### src/rtl/text_line_scheduler_pkg.sv
// Shared definitions for the text line scheduler.
//   CHAR_W, CHAR_H : glyph cell size in pixels; fixed by the glyph ROM
//   wr_state_e     : host write FSM state encoding
//   BLANK_CHAR     : character code used to initialise the line buffers
package text_line_scheduler_pkg;

    localparam int unsigned CHAR_W = 16;
    localparam int unsigned CHAR_H = 32;

    typedef enum logic [1:0] {
        StIdle    = 2'd0,
        StLoading = 2'd1,
        StPending = 2'd2
    } wr_state_e;

    localparam logic [7:0] BLANK_CHAR = 8'd32;

endpackage

### src/rtl/text_line_buffer.sv
// Double-buffered character store. The host fills the back buffer; a single
// swap strobe copies the whole back buffer into the active buffer, which is
// what scan-out reads.
//   clk, reset_n       : pixel clock, synchronous active-low reset
//   wr_en/idx/data     : back-buffer write port
//   swap               : copy back buffer into active buffer
//   rd_idx -> rd_data  : combinational active-buffer read port
module text_line_buffer
    import text_line_scheduler_pkg::*;
#(
    parameter int unsigned MAX_CHARS = 16,
    parameter int unsigned IDX_W     = $clog2(MAX_CHARS)
) (
    input  logic             clk,
    input  logic             reset_n,
    input  logic             wr_en,
    input  logic [IDX_W-1:0] wr_idx,
    input  logic [7:0]       wr_data,
    input  logic             swap,
    input  logic [IDX_W-1:0] rd_idx,
    output logic [7:0]       rd_data
);

    logic [7:0] back_q   [MAX_CHARS];
    logic [7:0] active_q [MAX_CHARS];

    always_ff @(posedge clk) begin
        if (!reset_n) begin
            for (int i = 0; i < int'(MAX_CHARS); i++) begin
                back_q[i]   <= BLANK_CHAR;
                active_q[i] <= BLANK_CHAR;
            end
        end else begin
            if (wr_en) begin
                back_q[wr_idx] <= wr_data;
            end
            if (swap) begin
                for (int i = 0; i < int'(MAX_CHARS); i++) begin
                    active_q[i] <= back_q[i];
                end
            end
        end
    end

    assign rd_data = active_q[rd_idx];

endmodule

### src/rtl/text_line_scheduler.sv
// Scans one line of text through the 16x32 glyph ROM for the VGA overlay.
// The host loads a string into a back buffer over a valid/ready port; the
// string becomes visible only at the next frame_start after it is complete.
// Scan-out maps x,y to a character cell, drives the ROM (stage 1) and
// registers the ROM result into pixel_on (stage 2): two clocks of latency.
//
// Ports:
//   clk, reset_n                  : pixel clock, synchronous active-low reset
//   wr_valid, wr_char, wr_last    : host character stream
//   wr_ready                      : a character is accepted this cycle if valid
//   load_pending                  : complete string waiting for frame swap
//   x, y, video_on, frame_start   : scan position and timing
//   font_code, font_start_x/y     : character and cell origin to glyph ROM
//   font_x, font_y                : registered scan position to glyph ROM
//   font_on                       : glyph ROM pixel (combinational from font_*)
//   pixel_on                      : text pixel lit
//
// Optional build macro CURSOR_BLINK_EN: adds a cursor cell just after the last
// character that blinks with a 32-frame period.
module text_line_scheduler
    import text_line_scheduler_pkg::*;
#(
    parameter int unsigned MAX_CHARS = 16,
    parameter int unsigned ORIGIN_X  = 64,
    parameter int unsigned ORIGIN_Y  = 32
) (
    input  logic       clk,
    input  logic       reset_n,
    input  logic       wr_valid,
    input  logic [7:0] wr_char,
    input  logic       wr_last,
    output logic       wr_ready,
    output logic       load_pending,
    input  logic [9:0] x,
    input  logic [9:0] y,
    input  logic       video_on,
    input  logic       frame_start,
    output logic [7:0] font_code,
    output logic [9:0] font_start_x,
    output logic [9:0] font_start_y,
    output logic [9:0] font_x,
    output logic [9:0] font_y,
    input  logic       font_on,
    output logic       pixel_on
);

    localparam int unsigned IDX_W      = $clog2(MAX_CHARS);
    localparam int unsigned LEN_W      = IDX_W + 1;
    localparam int unsigned CELL_SHIFT = $clog2(CHAR_W);

    // ------------------------------------------------------------------
    // Host write FSM
    // ------------------------------------------------------------------
    wr_state_e        state_q, state_d;
    logic [LEN_W-1:0] count_q, count_d;
    logic [LEN_W-1:0] active_len_q, active_len_d;
    logic [IDX_W-1:0] wr_idx;
    logic             accept;
    logic             swap;

    always_comb begin
        state_d      = state_q;
        count_d      = count_q;
        active_len_d = active_len_q;
        wr_ready     = 1'b0;
        load_pending = 1'b0;
        accept       = 1'b0;
        swap         = 1'b0;
        wr_idx       = '0;
        unique case (state_q)
            StIdle: begin
                wr_ready = 1'b1;
                accept   = wr_valid;
                if (accept) begin
                    count_d = LEN_W'(1);
                    state_d = wr_last ? StPending : StLoading;
                end
            end
            StLoading: begin
                wr_ready = 1'b1;
                accept   = wr_valid;
                wr_idx   = count_q[IDX_W-1:0];
                if (accept) begin
                    count_d = count_q + LEN_W'(1);
                    // A full buffer terminates the string even without wr_last.
                    if (wr_last || (wr_idx == IDX_W'(MAX_CHARS - 1))) begin
                        state_d = StPending;
                    end
                end
            end
            StPending: begin
                load_pending = 1'b1;
                if (frame_start) begin
                    swap         = 1'b1;
                    active_len_d = count_q;
                    state_d      = StIdle;
                end
            end
            default: state_d = StIdle;
        endcase
    end

    always_ff @(posedge clk) begin
        if (!reset_n) begin
            state_q      <= StIdle;
            count_q      <= '0;
            active_len_q <= '0;
        end else begin
            state_q      <= state_d;
            count_q      <= count_d;
            active_len_q <= active_len_d;
        end
    end

    // ------------------------------------------------------------------
    // Character storage
    // ------------------------------------------------------------------
    logic [9:0] dx;
    logic [9:0] col;
    logic [7:0] rd_data;

    text_line_buffer #(
        .MAX_CHARS (MAX_CHARS),
        .IDX_W     (IDX_W)
    ) u_buffer (
        .clk     (clk),
        .reset_n (reset_n),
        .wr_en   (accept),
        .wr_idx  (wr_idx),
        .wr_data (wr_char),
        .swap    (swap),
        .rd_idx  (col[IDX_W-1:0]),
        .rd_data (rd_data)
    );

    // ------------------------------------------------------------------
    // Cell mapping
    // ------------------------------------------------------------------
    logic in_line;
    logic hit;
    logic draw_cell;
    logic cursor_lit;
    logic [9:0] cell_x;

    assign dx      = x - 10'(ORIGIN_X);
    assign col     = dx >> CELL_SHIFT;
    assign in_line = video_on && (x >= 10'(ORIGIN_X)) && (y >= 10'(ORIGIN_Y)) &&
                     (y < 10'(ORIGIN_Y + CHAR_H));
    // Truncating col for the read index is safe: the read data only matters
    // when col < active_len <= MAX_CHARS (or col == active_len < MAX_CHARS).
    assign hit     = in_line && (col < 10'(active_len_q));
    assign cell_x  = 10'(ORIGIN_X) + (col << CELL_SHIFT);

`ifdef CURSOR_BLINK_EN
    logic [4:0] frame_cnt_q;
    logic       cursor_cell;

    always_ff @(posedge clk) begin
        if (!reset_n) begin
            frame_cnt_q <= '0;
        end else if (frame_start) begin
            frame_cnt_q <= frame_cnt_q + 5'd1;
        end
    end

    assign cursor_cell = in_line && (col == 10'(active_len_q)) &&
                         (active_len_q < LEN_W'(MAX_CHARS));
    // Blink phase is captured with the pixel so both stages see one frame.
    assign cursor_lit  = cursor_cell && frame_cnt_q[4];
    assign draw_cell   = hit || cursor_cell;
`else
    assign cursor_lit  = 1'b0;
    assign draw_cell   = hit;
`endif

    // ------------------------------------------------------------------
    // Two-stage pixel pipeline
    // ------------------------------------------------------------------
    logic [7:0] font_code_q;
    logic [9:0] font_start_x_q, font_start_y_q, font_x_q, font_y_q;
    logic       hit_q, cursor_lit_q, pixel_on_q;

    always_ff @(posedge clk) begin
        if (!reset_n) begin
            font_code_q    <= '0;
            font_start_x_q <= '0;
            font_start_y_q <= '0;
            font_x_q       <= '0;
            font_y_q       <= '0;
            hit_q          <= 1'b0;
            cursor_lit_q   <= 1'b0;
            pixel_on_q     <= 1'b0;
        end else begin
            font_code_q    <= draw_cell ? rd_data : 8'd0;
            font_start_x_q <= cell_x;
            font_start_y_q <= 10'(ORIGIN_Y);
            font_x_q       <= x;
            font_y_q       <= y;
            hit_q          <= hit;
            cursor_lit_q   <= cursor_lit;
            pixel_on_q     <= (hit_q && font_on) || cursor_lit_q;
        end
    end

    assign font_code    = font_code_q;
    assign font_start_x = font_start_x_q;
    assign font_start_y = font_start_y_q;
    assign font_x       = font_x_q;
    assign font_y       = font_y_q;
    assign pixel_on     = pixel_on_q;

endmodule

### config.mk
export PLATFORM = asap7
export DESIGN_NAME = text_line_scheduler
export DESIGN_NICKNAME = d
export VERILOG_FILES = /design/src/rtl/text_line_scheduler_pkg.sv /design/src/rtl/text_line_buffer.sv /design/src/rtl/text_line_scheduler.sv
export SDC_FILE = /design/constraint.sdc
export NUM_CORES = 1
export LEC_CHECK = 0
export BUFFER_PORTS_ARGS = -buffer_cell BUFx4_ASAP7_75t_R
export CORE_MARGIN = 1.2
export CORE_UTILIZATION = 50
export CORNER = TC
export DETAILED_ROUTE_END_ITERATION = 6
export PLACE_DENSITY = 0.7
export SETUP_SLACK_MARGIN = 20.0
export SLEW_MARGIN = 20
export SYNTH_ARGS = -nofsm -noshare
export SYNTH_HDL_FRONTEND = slang
export SYNTH_SLANG_ARGS = --single-unit
### constraint.sdc
# times in ps, capacitances in fF
create_clock -name clk -period 595 [get_ports clk]
set_input_delay 29.75 -clock clk [delete_from_list [all_inputs] [get_ports clk]]
set_output_delay 29.75 -clock clk [all_outputs]
set_load 0.5 [all_outputs]
==> summary.txt, run 1 <==
Global routing
  – Via count of the first global-routing pass: roughly 10000
  – Maximum number of pins on one net before global-route repair: between 80 and 90
  – Total routing resource utilization after global routing: ~10%
  – Global-route wire length before repair: a little under 6000 um
  – Total overflow reported by the global router: 0

Logic synthesis
  – Share of Yosys cell area claimed by the top area cell type: about half
  – Average size of a mapped cell: 0.137 um2
  – Post-synthesis register bit count: between 200 and 300
  – Largest cells by area after synthesis: DFFHQNx1 (49%), AND3x1 (6.7%), INVx1 (5.5%)
  – Library cell occupying the most area in the post-synthesis netlist: DFFHQNx1
  – Post-Syn Area: roughly 180 um2
  – Unique cell type count in the Yosys netlist: 38
  – Synth warnings: 1
  – Mapped Cells: ~1300
  – Sequential fraction of the synthesis area: around half

Timing
  – Post-route worst hold slack: between 5 and 6 ps
  – Pin slew with the least headroom to its limit: 262 ps
  – Setup total negative slack: 0 ps
  – Maximum frequency from static timing analysis: between 2000 and 3000 MHz
  – Final worst path period share: 63.2%
  – Final min period: 376 ps
  – Final Hold Violating Endpoints: 0
  – RSZ-0062 raised after global routing: false
  – Setup Viol. Count Final: 0
  – Number of max-slew violations in the final report: 0
  – Worst clock skew: roughly 7.9 ps
  – Slew margin rel.: between 15 and 20%

Worst setup path
  – CP Data Required Time: 674 ps
  – Capturing point of the worst reg2reg path: u_buffer.active_q[9][6]$_SDFFCE_PN0P_
  – Startpoint of the most critical register-to-register path: state_q[1]$_SDFFE_PN0P_
  – Setup Crit Path Kind: register to register
  – Worst-path maximum fanout: 33
  – Register-to-register setup slack: between 200 and 250 ps
  – Endpoint class of the critical path: register
  – Type of element launching the critical path: register
  – Logic depth of the worst register-to-register path: 5
  – Crit path launch: state_q[1]$_SDFFE_PN0P_
  – Worst EP arrival: about 460 ps
  – End of the critical path: u_buffer.active_q[9][6]$_SDFFCE_PN0P_

Clock network
  – Clock Root Buffer: BUFx4
  – Count of cells resized by post-cts repair: 0
  – Total clock buffers created by CTS: 35
  – Number of H-tree levels: 2
  – Clk pin slew, worst setup/hold paths: approximately 16 ps
  – Number of buffers on the longest clock path: 3
  – Clock latency on the worst-skew pair: 97 ps
  – CTS tree: built
  – Clock Sink Count: 299

Power and ir drop
  – Switching share of power: about 22%
  – Clock network power share: about two fifths
  – Leak pwr: 177 nW
  – Psw: 0.000261 W
  – Largest voltage drop on the vdd net: 2.57 mV
  – Power density of the placed cells: just under 6000 nW/um2
  – Total internal power: just over 0.0009 W
  – Share of power burned in combinational logic: roughly 7.6%
  – Sequential share of power: 51.5%

Die
  – Vertical extent of the die: 21.2 um
  – Number of placed I/O pins: 86
  – Core outline area: about 350 um2
  – Horiz. Die Dim: around 21 um
  – Initial Utilization: around half
  – Die ar.: about 450 um2
  – Standard-cell row count: ~70

Route
  – Antenna Violating Nets Remaining: 0
  – Avg Vias per Cell: approximately 7.6
  – Number of detailed-route iterations in the first pass: 4
  – Post-detailed-route wirelength per cell: 2.46 um
  – Total length of routed wires: around 3800 um
  – Count of vias placed by the detailed router: 11900
  – Post-route DRC: 0
  – Initial DRC count: 229

Layout
  – Fraction of final layout cells sized beyond drive strength 1: around 28%
  – Area growth, synth to finish: 11.2%
  – Post-route core utilization: 56.4%
  – Total area of sequential cells: roughly 87 um2
  – Total Nets Final: ~1400
  – Antenna Diode Count: 0
  – Commonest non-fill, non-tap cell in the layout: DFFHQNx1
  – Layout filler cell count: around 1700
  – Area of the multi-input gates: ~71 um2
  – Most frequent cells in the layout: DFFHQNx1 (299), INVx1 (222), AND3x1 (135), AO21x1 (98), BUFx2 (97)

Job
  – Max-cap viol count: 0

Outcome
  – Outcome: complete, no violations

Hold path
  – HP Class: primary input to register

Placement
  – Weighted congestion at the end of routability-driven global placement: between 0.5 and 0.6
  – Detailed-placement wirelength estimate: ~2300 um
  – Port Buf Inserts: between 70 and 80
-- synth_stat cells, drive strengths merged --
master  instances
AND5            2
OA33           16
AO21          119
OR3             4
NAND3           3
NOR2            3
OA222           1
XNOR2           2
OA21            1
AND4            5
OR2             4
NAND2          84
AND3          145
AOI211          2
BUF           109
OAI22          61
OR4             3
AND2           40
DFFHQN        299
TIELO           1
AOI21          18
AOI22          17
OAI21           4
INV           224
AO22           59
OA211          64
-- metal layers --
metal,global-route usage (%),routed length (um),up-vias
M7,0,0,-
M6,0,0,0
M5,2.08,98,0
M4,2.81,406,94
M3,19.5,1800,710
M2,25.0,1530,6538
M1,-,-,4545
-- power groups by stage --
stage                     clock, W  sequential, W  combinational [W]
after CTS                 0.000482       0.000604          0.0000865
after global routing      0.000501       0.000603          0.0000931
after global placement           0       0.000623          0.0000777
final                     0.000479       0.000604          0.0000894
after floorplan                  0       0.000622          0.0000624
after detailed placement         0       0.000623          0.0000777
-- repair_timing --
action / 4_1_cts / 5_1_grt
setup buffers: 0 / 0
hold buffers: 78 / 5
hold endpoints to repair: 139 / 15
-- cells by family (layout without fill, tap and decap cells) --
logic type,count (synthesis),after routing,synth area share (%)
AND/OR/NAND/NOR,293,293,15.8
other,1,13,0.0247
buffers and inverters,333,452,10.5
AO/OA/AOI/OAI,362,362,24.2
flip-flops,299,299,49.3
XOR/XNOR,2,2,0.181
-- state kept, by name, indices dropped and copies added (netlist names) --
name / flops
pixel_on: 1
u_buffer.back_q: 128
font_start_y: 1
active_len_q: 5
hit_q: 1
font_x: 10
count_q: 5
u_buffer.active_q: 128
font_code: 8
state_q: 2
font_y: 10
-- worst max-delay path, stage by stage, from the launching register on --
cell,delay (ps)
DFFHQNx1,84
INVx3,27
AND2x4,25
AND3x1,112
BUFx10,66
AO22x1,33
-- metrics by stage --
| step | power, W | cells | area, um2 | worst slack (ps) |
|---|---|---|---|---|
| 4_1_cts | 0.00117 | 1552 | 196 | 228 |
| 3_3_place_gp | 0.000701 | 1411 | 181 | 227 |
| 6_report | 0.00117 | 1559 | 197 | 219 |
| 2_1_floorplan | 0.000684 | 1302 | 177 | 348 |
| 3_5_place_dp | 0.000701 | 1411 | 181 | 223 |
| 5_1_grt | 0.00120 | 1559 | 197 | 206 |
-- area by class of cell --
class                      count  area share [%]
tie                           13           0.289
sequential                   299            44.3
tap                          138            2.05
clock inverter                 1          0.0371
timing repair buffer         165            7.67
multi-input combinational    657            36.1
inverter                     224            5.01
clock buffer                  62            4.50
-- worst min path at each step --
stage               slack [ps]  cells after the start                                start                                    end
floorplan                   19                      0                              reset_n                font_start_y[5]$_DFF_P_
global placement            51                      1  u_buffer.back_q[9][5]$_SDFFCE_PN1P_  u_buffer.active_q[9][5]$_SDFFCE_PN1P_
detailed placement          52                      1  u_buffer.back_q[6][0]$_SDFFCE_PN0P_  u_buffer.active_q[6][0]$_SDFFCE_PN0P_
CTS                       0.08                      3                           wr_char[2]    u_buffer.back_q[1][2]$_SDFFCE_PN0P_
global route                 2                      3                           wr_char[0]    u_buffer.back_q[4][0]$_SDFFCE_PN0P_
finish                       6                      5                              wr_last                state_q[0]$_SDFFE_PN0P_
Note: power is estimated with default switching activity, not from simulation.
==> run 2: changes to the inputs <==
clock period = 391 ps   (was 595 ps; I/O delays follow)
==> summary.txt, run 2 (same netlist as run 1, synthesis figures left out) <==
Outcome
  – Outcome: complete, no violations

Layout
  – Fraction of final layout cells sized beyond drive strength 1: 29.7% (+1.3 points)
  – Antenna Diode Count: 0 (unchanged)
  – Commonest non-fill, non-tap cell in the layout: DFFHQNx1
  – Largest regs: u_buffer.active_q: 128 flops, u_buffer.back_q: 128 flops
  – Total Nets Final: 1460 (+2.1%)
  – Area of the multi-input gates: 71.1 um2 (unchanged)
  – Layout filler cell count: 1658 (-0.72%)
  – Post-route core utilization: 56.9% (+0.58 points)
  – Area growth, synth to finish: 12.4%
  – Total area of sequential cells: 87.2 um2 (unchanged)
  – Most frequent cells in the layout: DFFHQNx1 (299), INVx1 (222), AND3x1 (135), BUFx2 (112), AO21x1 (98)

Clock network
  – Count of cells resized by post-cts repair: 0 (unchanged)
  – Number of buffers inserted to repair setup after CTS: 0 (unchanged)
  – Clock Root Buffer: BUFx4
  – Clock Sink Count: 299 (unchanged)
  – Clk pin slew, worst setup/hold paths: 16 ps (about the same)
  – Clock latency on the worst-skew pair: 94 ps (-3 ps)
  – Total clock buffers created by CTS: 35 (unchanged)
  – CTS tree: built
  – Number of buffers on the longest clock path: 3 (unchanged)
  – Number of H-tree levels: 2 (unchanged)
  – Post-CTS Hold Buffers: 97 (+24%)

Timing
  – Maximum frequency from static timing analysis: 3050 MHz (+15%)
  – Final Hold Violating Endpoints: 0 (unchanged)
  – Slew margin rel.: 23.4% (+5.2 points)
  – Worst-case setup margin in the final layout: 63.5 ps (-156 ps)
  – Pin slew with the least headroom to its limit: 245 ps (-16.7 ps)
  – RSZ-0062 raised after global routing: false
  – Final worst path period share: 83.8% (+21 points)
  – Setup total negative slack: 0 ps (unchanged)
  – Setup Viol. Count Final: 0 (unchanged)
  – Number of max-slew violations in the final report: 0 (unchanged)
  – Final min period: 327 ps (-48.4 ps)
  – Worst clock skew: 6.29 ps (-1.65 ps)

Route
  – Total length of routed wires: 4040 um (+5.2%)
  – Initial DRC count: 224 (-2.2%)
  – Post-detailed-route wirelength per cell: 2.55 um (+3.5%)
  – Wire length on M4: 470 um (+16%)
  – Avg Vias per Cell: 7.62 (about the same)
  – Number of detailed-route iterations in the first pass: 4 (unchanged)
  – Detail Route M3 WL: 1900 um (+5.6%)
  – Post-route DRC: 0 (unchanged)
  – DRT M2 WL: 1580 um (+3.5%)
  – Antenna Violating Nets Remaining: 0 (unchanged)
  – Count of vias placed by the detailed router: 12100 (+1.6%)
  – Top layer used by detailed routing: M5

Worst setup path
  – Endpoint class of the critical path: register
  – Worst-path maximum fanout: 9 (-73%)
  – Register-to-register setup slack: 64 ps (-156 ps)
  – Startpoint of the most critical register-to-register path: state_q[0]$_SDFFE_PN0P_
  – Crit path launch: state_q[0]$_SDFFE_PN0P_
  – Worst EP arrival: 402 ps (-53 ps)
  – Type of element launching the critical path: register
  – CP Data Required Time: 465 ps (-209 ps)
  – Setup Crit Path Kind: register to register

Global routing
  – Total routing resource utilization after global routing: 10.5% (+0.35 points)
  – Total overflow reported by the global router: 0 (unchanged)
  – Global-route wire length before repair: 5960 um (+1.9%)
  – Maximum number of pins on one net before global-route repair: 83 (-4.6%)
  – Via count of the first global-routing pass: 10300 (-1.3%)

Placement
  – Setup WS pre-CTS: 79.8 ps (-143 ps)
  – Weighted congestion at the end of routability-driven global placement: 0.554 (-0.57%)
  – Port Buf Inserts: 72 (unchanged)
  – Detailed-placement wirelength estimate: 2360 um (+2.3%)

Power and ir drop
  – Leak pwr: 180 nW (+1.5%)
  – Largest voltage drop on the vdd net: 2.63 mV (+2.4%)
  – Power density of the placed cells: 8990 nW/um2 (+51%)

Job
  – Max-cap viol count: 0 (unchanged)

Hold path
  – HP Class: primary input to register
  – Worst hold path startpoint: x[4]

Die
  – Die ar.: 450 um2 (unchanged)
  – Vertical extent of the die: 21.2 um (unchanged)
  – Core outline area: 349 um2 (unchanged)
  – Horiz. Die Dim: 21.2 um (unchanged)
  – Number of placed I/O pins: 86 (unchanged)
  – Initial Utilization: 50.7% (unchanged)
  – Standard-cell row count: 69 (unchanged)
[run 2: routing by layer]
metal  GRT usage [%]  up-vias
M1                 -     4601
M2              26.6     6578
M3              20.3      801
M4              2.35       99
M5              1.76        0
M6                 0        0
M7                 0        -
[run 2: worst max-delay path, cell delays in order (launching register included)]
cell	delay (ps)
DFFHQNx1	86
INVx3	35
AND4x1	86
NAND2x1	52
AND3x1	33
AOI21x1	13
[run 2: final cells by class]
cell class / count / area share (%)
clock buffers: 59 / 4.36
inverters: 224 / 4.96
multi-input cells: 657 / 35.8
flip-flops and latches: 299 / 43.9
well taps: 138 / 2.02
tie cells: 13 / 0.286
repair buffers: 195 / 8.74
[run 2: power by group]
group | total, W | internal (W) | switching [W]
Sequential | 0.000919 | 0.000914 | 0.00000455
Clock | 0.000725 | 0.000409 | 0.000315
Combinational | 0.000143 | 0.0000612 | 0.0000812
[run 2: final timing paths]
path	end	cells past startpoint
worst max-delay path	u_buffer.back_q[1][5]$_SDFFCE_PN1P_	5
worst min-delay path	font_x[4]$_SDFF_PN0_	3
worst max register to register	u_buffer.back_q[1][5]$_SDFFCE_PN1P_	5
worst min register to register	u_buffer.active_q[6][5]$_SDFFCE_PN1P_	1
[run 2: through the flow]
step | cell area (um2) | power (W) | hold slack [ps] | cells
3_3_place_gp | 182 | 0.00107 | 47.9 | 1423
3_5_place_dp | 182 | 0.00107 | 48.0 | 1423
5_1_grt | 199 | 0.00182 | 0.293 | 1585
2_1_floorplan | 177 | 0.00104 | 8.94 | 1302
6_report | 199 | 0.00179 | 2.82 | 1585
4_1_cts | 198 | 0.00178 | 0.982 | 1579
==> run 3: changes to the inputs <==
clock period = 305 ps   (was 391 ps; I/O delays follow)
==> summary.txt, run 3 (same netlist as run 1, synthesis figures left out) <==
Hold path
  – Worst hold path startpoint: video_on
  – HP Class: primary input to register

Die
  – Initial Utilization: 50.7% (unchanged)
  – Horiz. Die Dim: 21.2 um (unchanged)
  – Die ar.: 450 um2 (unchanged)
  – Vertical extent of the die: 21.2 um (unchanged)
  – Core outline area: 349 um2 (unchanged)
  – Standard-cell row count: 69 (unchanged)
  – Number of placed I/O pins: 86 (unchanged)

Outcome
  – Outcome: complete, no violations

Placement
  – Weighted congestion at the end of routability-driven global placement: 0.553 (-0.20%)
  – Placed inst area: 183 um2 (+0.59%)
  – Detailed-placement wirelength estimate: 2350 um (-0.60%)
  – Port Buf Inserts: 72 (unchanged)

Worst setup path
  – Worst Path Buf+Inv: 1 (unchanged)
  – Worst EP arrival: 363 ps (-38 ps)
  – Maximum single-stage delay on the critical path: 67 ps (-19 ps)
  – Startpoint of the most critical register-to-register path: state_q[0]$_SDFFE_PN0P_
  – Worst-path maximum fanout: 8 (-1)
  – Cell type group with the largest total delay on the critical path: simple AND/OR/NAND/NOR gates
  – Crit path launch: state_q[0]$_SDFFE_PN0P_
  – CP Data Required Time: 385 ps (-81 ps)
  – Endpoint class of the critical path: register
  – Critical-path cell list: BUFx3, AO21x1, AND3x1, NAND2x1, AND3x1, AO21x1
  – Critical-path cell with the highest stage delay: DFFHQNx1
  – Type of element launching the critical path: register
  – Setup Crit Path Kind: register to register

Route
  – Number of detailed-route iterations in the first pass: 4 (unchanged)
  – Antenna Violating Nets Remaining: 0 (unchanged)
  – Detail Route M3 WL: 1920 um (+0.95%)
  – Wire length on M4: 438 um (-6.8%)
  – Total length of routed wires: 4000 um (-0.79%)
  – Post-route DRC: 0 (unchanged)
  – Post-detailed-route wirelength per cell: 2.50 um (-2.0%)
  – Count of vias placed by the detailed router: 12100 (-0.12%)
  – Top layer used by detailed routing: M5
  – DRT M2 WL: 1560 um (-1.6%)
  – Avg Vias per Cell: 7.52 (-1.3%)
  – Initial DRC count: 287 (+28%)

Clock network
  – Number of H-tree levels: 2 (unchanged)
  – Number of buffers on the longest clock path: 3 (unchanged)
  – Clock Root Buffer: BUFx4
  – Total clock buffers created by CTS: 36 (+2.9%)
  – Clk pin slew, worst setup/hold paths: 17 ps (+2 ps)
  – Clock latency on the worst-skew pair: 96 ps (+2 ps)
  – CTS tree: built
  – Clock Sink Count: 299 (unchanged)

Global routing
  – Total routing resource utilization after global routing: 10.5% (about the same)
  – Global-route wire length before repair: 6050 um (+1.5%)
  – Via count of the first global-routing pass: 10800 (+4.2%)
  – Maximum number of pins on one net before global-route repair: 104 (+25%)
  – Total overflow reported by the global router: 0 (unchanged)

Layout
  – Largest regs: u_buffer.active_q: 128 flops, u_buffer.back_q: 128 flops
  – Antenna Diode Count: 0 (unchanged)
  – Area growth, synth to finish: 13.5%
  – Commonest non-fill, non-tap cell in the layout: DFFHQNx1
  – Non-Filler Cell Area, Final: 201 um2 (+0.97%)
  – Total Nets Final: 1479 (+1.3%)
  – Fraction of final layout cells sized beyond drive strength 1: 30.9% (+1.2 points)
  – Most frequent cells in the layout: DFFHQNx1 (299), INVx1 (222), AND3x1 (135), BUFx2 (114), AO21x1 (98)

Timing
  – Number of max-slew violations in the final report: 0 (unchanged)
  – Final worst path period share: 93.0% (+9.2 points)
  – Setup total negative slack: 0 ps (unchanged)
  – RSZ-0062 raised after global routing: true
  – Slew margin rel.: 26.9% (+3.5 points)
  – Final min period: 284 ps (-43.8 ps)
  – Setup Viol. Count Final: 0 (unchanged)
  – Final Hold Violating Endpoints: 0 (unchanged)
  – Maximum frequency from static timing analysis: 3530 MHz (+15%)
  – Worst clock skew: 7.44 ps (+1.15 ps)
  – Pin slew with the least headroom to its limit: 234 ps (-11.2 ps)

Power and ir drop
  – Leak pwr: 184 nW (+2.0%)
  – Largest voltage drop on the vdd net: 3.65 mV (+39%)
  – Power density of the placed cells: 11500 nW/um2 (+28%)

Job
  – Max-cap viol count: 0 (unchanged)
==> run 3: area by class of cell <==
type,instances,area [um2]
Tie cell,13,0.569
Fill cell,1693,148
Timing Repair Buffer,213,19.1
Tap cell,138,4.02
Multi-Input combinational cell,657,71.2
Clock buffer,56,8.46
Sequential cell,299,87.2
Inverter,224,9.86
Clock inverter,4,0.365
==> run 3: worst reg2reg max path, stage by stage, from the launching register on <==
cell	delay, ps
DFFHQNx1	67
BUFx3	28
AO21x1	21
AND3x1	42
NAND2x1	60
AND3x1	33
AO21x1	17
==> run 3: worst paths after layout <==
kind / endpoint / slack [ps] / depth (start not counted)
worst max-delay path: u_buffer.back_q[2][1]$_SDFFCE_PN0P_ / 21 / 6
worst min-delay path: hit_q$_SDFF_PN0_ / 6 / 6
worst max register to register: u_buffer.back_q[2][1]$_SDFFCE_PN0P_ / 21 / 6
worst min register to register: u_buffer.active_q[14][0]$_SDFFCE_PN0P_ / 46 / 1
==> run 3: stage by stage <==
step,power (W),setup slack (ps),hold WS (ps),util (%),std cells
after CTS,0.00230,29.2,0.231,57.3,1599
after global placement,0.00138,31.6,43.7,52.5,1432
after global routing,0.00235,14.6,1.15,57.5,1604
final,0.00230,21.3,5.62,57.5,1604
after floorplan,0.00133,58.4,4.64,-,1302
after detailed placement,0.00138,29.8,43.9,52.5,1432
==> run 3: where the power goes <==
group / switching, W / internal [W]
Combinational: 0.000106 / 0.0000827
Sequential: 0.00000430 / 0.00117
Clock: 0.000415 / 0.000522
Total: 0.000526 / 0.00178
==> run 3: per-layer routing <==
metal / global-route usage [%] / vias to the layer above
M7: 0 / -
M6: 0 / 0
M5: 1.92 / 0
M4: 2.44 / 86
M3: 20.6 / 767
M2: 26.0 / 6573
M1: - / 4639
==> run 3: timing repair <==
item                                   in CTS  in global routing
endpoints found under the hold margin     166                  0
setup buffers                               0                  5
setup endpoints to repair                   0                 52
hold buffers                              107                  0
gates resized for setup                     0                  6
